--- src/rtl/outbox.sv ---
`default_nettype none
// ============================================================================
// Module      : outbox
// Description : Byte queue between the CPU OUTBOX instruction and a consumer,
//               first-word fall-through head, sticky overflow, sync flush.
// Revision    : 1.0 - initial release
// ============================================================================
module outbox #(
    parameter int DEPTH = 16,
    parameter int AW    = 4
) (
    input  logic          clk,
    input  logic          rst,
    input  logic [7:0]    iData,
    input  logic          wO,
    input  logic          iClr,
    output logic          oFull,
    output logic          oEmpty,
    output logic [AW:0]   oCount,
    output logic          oOvf,
    output logic [7:0]    oData,
    output logic          oValid,
    input  logic          iReady
);

    localparam logic [AW:0] c_full_count = (AW+1)'(DEPTH);

    logic [7:0]    r_mem [DEPTH];
    logic [AW-1:0] r_wp;
    logic [AW-1:0] r_rp;
    logic [AW:0]   r_count;
    logic          r_ovf;

    logic          w_full;
    logic          w_empty;
    logic          w_enq;
    logic          w_deq;
    logic          w_drop;

    assign w_full  = (r_count == c_full_count);
    assign w_empty = (r_count == '0);

    // Reset and flush suppress all queue traffic in their cycle.
    assign w_enq  = wO && !w_full && !iClr && !rst;
    assign w_deq  = iReady && !w_empty && !iClr && !rst;
    assign w_drop = wO && w_full && !iClr && !rst;

    // Storage is left unreset; contents are unreachable while the queue is empty.
    always_ff @(posedge clk) begin
        if (w_enq) begin
            r_mem[r_wp] <= iData;
        end
    end

    always_ff @(posedge clk) begin
        if (rst || iClr) begin
            r_wp    <= '0;
            r_rp    <= '0;
            r_count <= '0;
            r_ovf   <= 1'b0;
        end else begin
            if (w_enq) begin
                r_wp <= r_wp + 1'b1;
            end
            if (w_deq) begin
                r_rp <= r_rp + 1'b1;
            end
            case ({w_enq, w_deq})
                2'b10:   r_count <= r_count + 1'b1;
                2'b01:   r_count <= r_count - 1'b1;
                default: r_count <= r_count;
            endcase
            if (w_drop) begin
                r_ovf <= 1'b1;
            end
        end
    end

    assign oFull  = w_full;
    assign oEmpty = w_empty;
    assign oValid = !w_empty;
    assign oCount = r_count;
    assign oOvf   = r_ovf;
    // Masked while empty so the never-written array cannot leak X after reset.
    assign oData  = w_empty ? 8'h00 : r_mem[r_rp];

`ifndef SYNTHESIS
    always @(posedge clk) begin
        if (w_enq) begin
            $display("[outbox] t=%0t enq 0x%02h", $time, iData);
        end
    end
`endif

endmodule
`default_nettype wire
--- config.mk ---
export PLATFORM = ihp-sg13g2
export DESIGN_NAME = outbox
export DESIGN_NICKNAME = d
export VERILOG_FILES = /design/src/rtl/outbox.sv
export SDC_FILE = /design/constraint.sdc
export NUM_CORES = 1
export LEC_CHECK = 0
export BUFFER_PORTS_ARGS = -buffer_cell sg13g2_buf_4
export CORE_MARGIN = 25
export CORE_UTILIZATION = 30
export CTS_CLUSTER_SIZE = 8
export DETAILED_ROUTE_END_ITERATION = 7
export PLACE_DENSITY = 0.46
export SLEW_MARGIN = 20
export SYNTH_ARGS = -nofsm -noshare
export SYNTH_HDL_FRONTEND = slang
export SYNTH_SLANG_ARGS = --single-unit
--- constraint.sdc ---
create_clock -name clk -period 1.3 [get_ports clk]
set_input_delay 0.195 -clock clk [delete_from_list [all_inputs] [get_ports clk]]
set_output_delay 0.195 -clock clk [all_outputs]
set_load 0.02 [all_outputs]
==> results of run 1 <==
## flip-flops by register name, indices dropped and copies added, names as in the netlist, named ones only
signal / flops
oCount: 5
oOvf: 1
r_mem: 128
r_rp: 4
r_wp: 4
## final timing paths
| check | from | end |
|---|---|---|
| max | flip-flop | oData[2] |
| max reg2reg | oCount[0]$_SDFFE_PP0P_ | r_mem[7][2]$_DFFE_PP_ |
| min reg2reg | oOvf$_SDFFE_PP0P_ | oOvf$_SDFFE_PP0P_ |
| min | iData[4] | r_mem[10][4]$_DFFE_PP_ |
## placed cells by master (no fill, tap or decap), types with 3 or more instances in the layout
master	instances
a21o_1	3
a21oi_1	11
a21oi_2	5
and2_1	4
and3_1	5
buf_1	48
buf_16	25
buf_2	12
buf_4	30
buf_8	63
dfrbpq_1	140
dfrbpq_2	6
inv_1	20
mux2_1	139
mux4_1	32
nand2_1	9
nand2b_1	10
nand3_1	10
nand4_1	4
nor2_1	16
nor2b_1	4
nor4_2	4
o21ai_1	23
tiehi	146
xnor2_1	3
## stage by stage
stage          power [mW]  hold WS (ns)  instance area, sq um
6_report             12.2        0.0292                 16900
5_1_grt              12.6     0.0000113                 16900
4_1_cts              12.2       0.00472                 16500
3_5_place_dp         6.91         0.285                 14600
3_3_place_gp         6.90         0.275                 14600
2_1_floorplan        6.75         0.286                 14100
## report_power, final
part | switching [mW] | internal, mW
sequential | 0.0518 | 6.27
combinational | 0.274 | 0.326
clock | 1.60 | 3.68
total | 1.92 | 10.3
## cell families after synthesis
group | share of synthesized area, %
AOI/OAI and AO/OA | 3.28
xor gates and xnor gates | 0.335
buffers and inverters | 6.47
DFF | 55.0
muxes | 28.8
other | 0.0558
and+or+nand+nor | 6.10
## timing repair
| action | 4_1_cts | 5_1_grt |
|---|---|---|
| pin swaps | 7 | 6 |
| setup buffers | 15 | 13 |
| setup endpoints to repair | 11 | 94 |
| resized for setup | 24 | 42 |
## cell type report
class                   instances  area [sq um]
fillers                      2507         25400
flip-flops and latches        146          7160
multi-input cells             301          5070
repair buffers                129          2010
clock buffers                  49          1500
tie cells                     146          1060
clock inverters                14          76.2
inverters                       8          54.4
## metal layers
metal | vias to the layer above | track usage, % | routed length, um
Metal5 | - | 0 | 0
Metal4 | 0 | 0.0329 | 248
Metal3 | 36 | 8.92 | 11700
Metal2 | 2077 | 12.4 | 13400
Metal1 | 2416 | - | -
==> impl_metrics.ini, run 1 <==
[clock_tree]
cts-hold-fix-buffers = 0
clock_latency_ns = 0.37
cts_buffers = 49
clock-root-buffer = buf_8
cts_buffer_depth = 3
htree_levels = 5
clk_pin_slew_ns = 0.03
cts_tree = built
clock_sinks = 146

[routing]
drc = 0
dr.first_iter.drc_count = 118
vias_per_cell = 5.71
vias = 4529
firstDrtPassIters = 4
postRouteWirelength_mm = 25.4
wire_per_inst_um = 32.0
antenna_left = 0

[power_and_ir_drop]
peakVddDrop_v = 0.00488
p_per_area_nw_per_um2 = 721
leakage_nw = 1720

[synthesis]
synth_area_leaders = dfrbpq_1 (55%), mux2_1 (19%), mux4_1 (9.4%)
ys.flop_type = dfrbpq_1
yosys_warnings = 1
yosysMostFrequentCell = dfrbpq_1
synth_area_sq_um = 13000
syn_avg_cell_area_sq_um = 25.2
synth_cell_types = 33
synth_top_area_cell = dfrbpq_1
synth_top_area_share_pct = 55.0
yosys-top-cells-count = dfrbpq_1 (146), mux2_1 (139), mux4_1 (32)
ys_seq_elements = 146
ys_seq_area_share_pct = 55.0
synth_cells = 516

[grt]
grt-ovfl-total = 0
grt_pass1_wl_mm = 38.5
grt.total_usage_pct = 5.26
grt_pass1_vias = 5066
grt_max_degree = 17
antenna_found_initial = 0

[worst_hold_path]
hold_depth = 2
hold_class = input pin to flip-flop

[sta]
drv_fanout = 1
fin_crit_sh_pct = 121
finalHoldViolCount = 0
grt_setup_unrepaired = true
setup_viol = 51
worst_slew_pin_slew_ns = 0.244
drv_slew = 0
finalSetupTns_ns = -2.22
fin_crit_ns = 1.57
timing.final.ws_setup_ns = -0.272
slew_headroom_pct = 90.3
finClkSkew_ns = 0.00461
fmax_mhz = 636

[layout]
nNetsFinal = 794
n_antenna_cell = 0
drive_above_1_share_pct = 19.0
fin_cells = 793
area_growth_pct = 30.2
final_core_utilization_pct = 40.0

[place]
gp_congestion = 0.490
pre_cts_ws_ns = 0.0213
hpwl_mm = 17.8
placedCellCount = 706
port_buffers = 29

[critical_path]
cp-start-kind = flip-flop
worstPathArrival_ns = 1.38
max_stage_delay_ns = 0.23
r2r_setup_slack_ns = -0.02
crit_cells = 7
r2r_cells = 9
cpMaxStageDelayCell = mux4_1
crit_type = flip-flop to primary output
cp_top_family = multiplexers
cp-end-kind = primary output
critical_path.max_fanout = 7
cp.required_ns = 1.11
worstPathCellList = buf_16, buf_8, mux4_1, mux2_1, o21ai_1, a21oi_2, buf_4
path_buf_inv = 3

[outcome]
status = finished with violations
violations = max-fanout violations, negative setup slack

[floorplanning]
die_area_sq_um = 66700
die_w_um = 258
core_area_sq_um = 42300
io_pins = 30
placementRows = 54
start_util_pct = 30.7
tapCellCount = 0
die_y_um = 258

[run]
maxCapViolCount = 0
No activity file was read; power rests on OpenSTA's default activity.
==> inputs of run 2 (changes only) <==
--- a/config.mk
+++ b/config.mk
@@ -5,6 +5,7 @@
 export SDC_FILE = /design/constraint.sdc
 export NUM_CORES = 1
 export LEC_CHECK = 0
+export ABC_AREA = 1
 export BUFFER_PORTS_ARGS = -buffer_cell sg13g2_buf_4
 export CORE_MARGIN = 25
 export CORE_UTILIZATION = 30
==> impl_metrics.ini, run 2 <==
[place]
port_buffers = 29
placedCellCount = 1075
hpwl_mm = 21.5
gp_congestion = 0.472

[layout]
layout_common_cells = o21ai_1 (191), tiehi (146), dfrbpq_1 (139), nand2_1 (105), buf_8 (96)
fin_cells = 1176
final_core_utilization_pct = 44.4
nNetsFinal = 1177
top_register = r_mem
drive_above_1_share_pct = 26.1
final_common_cell = o21ai_1
area_growth_pct = 46.0
largest_reg_flops = 128
n_antenna_cell = 0

[critical_path]
cp-end-kind = primary output
r2r_setup_slack_ns = -0.07
worstPathCellList = buf_8, buf_16, buf_2, a21o_1, a21oi_1, o21ai_1, nand3_1, a21oi_2, buf_8
cp.required_ns = 1.11
worst_path_most_repeated_cell = buf_8
critical_path.max_fanout = 6
r2r_end = r_mem[1][5]$_DFFE_PP_
cp-start-kind = flip-flop
worstPathArrival_ns = 1.48
cpMaxStageDelayCell = dfrbpq_2
crit_type = flip-flop to primary output
max_stage_delay_ns = 0.20
reg2reg_from = oCount[1]$_SDFFE_PP0P_
r2r_cells = 14

[sta]
grt_setup_unrepaired = true
hold_ws_ns = 0.162
fin_crit_sh_pct = 129
fin_crit_ns = 1.68
setup_viol = 64
finClkSkew_ns = 0.0223
drv_fanout = 1
worst_slew_pin_slew_ns = 0.274
finalSetupTns_ns = -4.25
drv_slew = 0
timing.final.ws_setup_ns = -0.377
fmax_mhz = 596
slew_headroom_pct = 89.1
finalHoldViolCount = 0

[grt]
grt_max_degree = 17
grt_pass1_wl_mm = 43.4
grt_pass1_vias = 6356
grt.total_usage_pct = 5.93
grt-ovfl-total = 0
antenna_found_initial = 0

[clock_tree]
cts_tree = built
clock-root-buffer = buf_8
clock_sinks = 146
clk_pin_slew_ns = 0.03
cts_buffer_depth = 3
htree_levels = 5
cts_buffers = 49
clock_latency_ns = 0.39

[outcome]
violations = max-fanout violations, negative setup slack
status = finished with violations

[synthesis]
syn_avg_cell_area_sq_um = 15.8
ys.flop_type = dfrbpq_1
synth_area_sq_um = 12700
yosysMostFrequentCell = o21ai_1
synth_cell_types = 24
synth_area_leaders = dfrbpq_1 (56%), o21ai_1 (14%), nand2_1 (8.0%)
ys_seq_elements = 146
synth_cells = 804
yosys-top-cells-count = o21ai_1 (191), dfrbpq_1 (146), nand2_1 (140)
synth_top_area_share_pct = 56.3
synth_top_area_cell = dfrbpq_1
yosys_warnings = 1
ys_seq_area_share_pct = 56.3

[routing]
wl_metal3_mm = 13.1
firstDrtPassIters = 4
wire_per_inst_um = 24.4
wl_metal2_mm = 15.4
vias_per_cell = 5.26
dr.first_iter.drc_count = 229
wl_metal4_um = 190
vias = 6190
postRouteWirelength_mm = 28.7
highest_layer = Metal4
antenna_left = 0
drc = 0

[power_and_ir_drop]
p_per_area_nw_per_um2 = 639
peakVddDrop_v = 0.0314
leakage_nw = 1580

[worst_hold_path]
hold_depth = 5
hold_class = input pin to flip-flop
min_to = oCount[2]$_SDFFE_PP0P_
min-delay-start = iClr

[floorplanning]
core_area_sq_um = 41800
die_area_sq_um = 65400
io_pins = 30
start_util_pct = 30.4
die_y_um = 256
tapCellCount = 0
die_w_um = 256
placementRows = 54

[run]
maxCapViolCount = 0
## run 2: kinds of logic (layout without fill, tap and decap cells)
kind of cell	after synthesis	after routing	share of synthesized area (%)
buffers and inverters	124	351	6.60
and+or+nand+nor	234	234	14.9
AOI/OAI and AO/OA	298	298	22.0
xor gates and xnor gates	1	1	0.114
DFF	146	146	56.3
other	1	146	0.0571
## run 2: per-stage QoR
step	power, mW	setup slack (ns)	instance area [sq um]
final	11.9	-0.377	18600
after global routing	12.2	-0.493	18600
after CTS	11.9	-0.406	17600
after detailed placement	6.52	-0.155	15400
after global placement	6.52	-0.185	15400
after floorplan	6.38	0.0488	13800
## run 2: area by class of cell
cell class / count / area, sq um
Clock buffer: 49 / 1500
Sequential cell: 146 / 7170
Clock inverter: 14 / 76.2
Timing Repair Buffer: 216 / 3300
Fill cell: 2595 / 23300
Inverter: 72 / 434
Tie cell: 146 / 1060
Multi-Input combinational cell: 533 / 5020
## run 2: report_power, final
group,switching [mW],internal [mW]
Clock,1.65,3.68
Combinational,0.219,0.151
Sequential,0.0268,6.13
## run 2: how the worst max path moves through the flow
stage,from,to,slack [ns],cells after the start
after CTS,flip-flop,oData[3],-0.41,9
after global routing,flip-flop,oData[3],-0.49,8
after detailed placement,flip-flop,oData[3],-0.15,9
after floorplan,oCount[0]$_SDFFE_PP0P_,r_mem[15][6]$_DFFE_PP_,0.05,11
after global placement,flip-flop,oData[3],-0.19,9
final,flip-flop,oData[5],-0.38,9
## run 2: worst max-delay path: cells and delay by family (launching register included)
| kind | cells | cell delay [ns] |
|---|---|---|
| AND/OR/NAND/NOR | 1 | 0.13 |
| flip-flops | 1 | 0.20 |
| AO/OA/AOI/OAI | 4 | 0.41 |
| buffers and inverters | 4 | 0.36 |
## run 2: routing by layer
layer | vias to the layer above | GRT usage (%)
Metal1 | 3398 | -
Metal2 | 2752 | 14.0
Metal3 | 40 | 10.1
Metal4 | 0 | 0
Metal5 | - | 0
## run 2: what timing repair did
item | CTS | global route
gates resized for setup | 64 | 136
setup buffers | 6 | 30
endpoints found under the setup margin | 13 | 81
pin swaps | 28 | 42
hold buffers | 6 | 0
endpoints found under the hold margin | 12 | 0
==> inputs of run 3 (changes only) <==
--- a/config.mk
+++ b/config.mk
@@ -12,6 +12,7 @@
 export CTS_CLUSTER_SIZE = 8
 export DETAILED_ROUTE_END_ITERATION = 7
 export PLACE_DENSITY = 0.46
+export REMOVE_ABC_BUFFERS = 1
 export SLEW_MARGIN = 20
 export SYNTH_ARGS = -nofsm -noshare
 export SYNTH_HDL_FRONTEND = slang
==> impl_metrics.ini, run 3 (same netlist as run 2, synthesis figures left out) <==
[critical_path]
crit_type = flip-flop to primary output
max_stage_delay_ns = 0.21
cp_top_family = buffers and inverters
cpMaxStageDelayCell = dfrbpq_2
worstPathArrival_ns = 1.42
cp.required_ns = 1.11
path_buf_inv = 5
worstPathCellList = inv_4, buf_8, buf_8, buf_2, o21ai_1, a21oi_1, o21ai_1, nand3_1, a21oi_1, buf_4
cp-end-kind = primary output
cp-start-kind = flip-flop
r2r_cells = 14
crit_cells = 10
critical_path.max_fanout = 8

[sta]
fmax_mhz = 618
drv_slew = 0
worst_slew_pin_slew_ns = 0.316
fin_crit_ns = 1.62
setup_viol = 8
finalSetupTns_ns = -2.36
drv_fanout = 1
finalHoldViolCount = 0
finClkSkew_ns = 0.00554
grt_setup_unrepaired = true
slew_headroom_pct = 87.4
timing.final.ws_setup_ns = -0.318
fin_crit_sh_pct = 124

[layout]
fin_area_sq_um = 18100
seq_area_sq_um = 7160
final_core_utilization_pct = 43.3
top_register = r_mem
drive_above_1_share_pct = 20.8
layout_common_cells = o21ai_1 (191), tiehi (146), dfrbpq_1 (140), nand2_1 (132), buf_8 (85)
nNetsFinal = 1165
final_common_cell = o21ai_1
n_fill_cell = 2558
area_growth_pct = 42.5
multi_input_area_sq_um = 4820
largest_reg_flops = 128
n_antenna_cell = 0

[power_and_ir_drop]
swShare_pct = 15.9
peakVddDrop_v = 0.0137
p_per_area_nw_per_um2 = 654
combPwrFrac_pct = 3.1
clkPwrFrac_pct = 45.0
p_switching_mw = 1.88
leakage_nw = 1610
power.share.sequential_pct = 51.9
intPower_mw = 9.96

[clock_tree]
clock-root-buffer = buf_8
cts_buffers = 49
clock_sinks = 146
htree_levels = 5
clock_latency_ns = 0.37
cts_buffer_depth = 3
cts_tree = built
clk_pin_slew_ns = 0.03

[routing]
firstDrtPassIters = 4
drc = 0
vias_per_cell = 5.26
vias = 6125
wire_per_inst_um = 23.1
postRouteWirelength_mm = 26.9
dr.first_iter.drc_count = 231
antenna_left = 0

[floorplanning]
core_area_sq_um = 41800
placementRows = 54
die_area_sq_um = 65400
die_y_um = 256
die_w_um = 256
tapCellCount = 0
start_util_pct = 30.4
io_pins = 30

[place]
hpwl_mm = 20.5
dpl-instance-area_sq_um = 15400
gp_congestion = 0.461
port_buffers = 29

[worst_hold_path]
hold_class = input pin to flip-flop
hold_depth = 3

[grt]
antenna_found_initial = 0
grt-ovfl-total = 0
grt.total_usage_pct = 5.51
grt_pass1_vias = 6365
grt_max_degree = 17
grt_pass1_wl_mm = 41.3

[outcome]
violations = max-fanout violations, negative setup slack
status = finished with violations

[run]
maxCapViolCount = 0
## run 3: cell count changes in the layout (fill, tap and decap cells not counted), sizes merged
cell	previous run	this run
buf	259	247
## run 3: worst paths after layout
path,slack [ns],from,endpoint
hold reg to reg,0.28,r_rp[3]$_SDFFE_PP0P_,r_rp[3]$_SDFFE_PP0P_
setup / recovery,-0.32,flip-flop,oData[4]
setup reg to reg,0.01,oCount[0]$_SDFFE_PP0P_,oCount[4]$_SDFFE_PP0P_
hold / removal,0.09,iData[1],r_mem[1][1]$_DFFE_PP_
## run 3: cell type report
class / instances / share of cell area [%]
multi-input combinational: 533 / 26.6
sequential: 146 / 39.6
tie: 146 / 5.85
clock inverter: 14 / 0.421
timing repair buffer: 204 / 16.9
inverter: 72 / 2.32
clock buffer: 49 / 8.31
## run 3: power groups by stage
stage,Combinational (mW),Clock [mW],Sequential [mW]
3_5_place_dp,0.319,0,6.20
4_1_cts,0.356,5.39,6.15
3_3_place_gp,0.320,0,6.20
5_1_grt,0.416,5.62,6.15
2_1_floorplan,0.180,0,6.19
6_report,0.369,5.32,6.15
## run 3: tightest hold or removal path, stage by stage
cell and delay (ns):
buf_4 0.06, inv_1 0.09, o21ai_1 0.08
## run 3: repair_timing
item	CTS	global route
cloned	0	0
setup buffers	7	13
pin swaps	24	23
endpoints found under the setup margin	11	23
gates resized for setup	54	63
endpoints found under the hold margin	11	0
hold buffers	6	0
## run 3: per-layer routing
layer | wire [um] | global-route usage (%)
Metal4 | 455 | 0
Metal2 | 14200 | 13.1
Metal5 | 0 | 0
Metal3 | 12200 | 9.28
## run 3: per-stage QoR
stage               worst slack, ns  cells  power (mW)  hold slack, ns
floorplan                    -0.767    897        6.37           0.257
global placement            -0.0411   1074        6.52           0.275
detailed placement           -0.173   1076        6.52           0.277
CTS                          -0.346   1152        11.9          0.0901
global route                 -0.460   1164        12.2          0.0979
finish                       -0.318   1164        11.8          0.0945
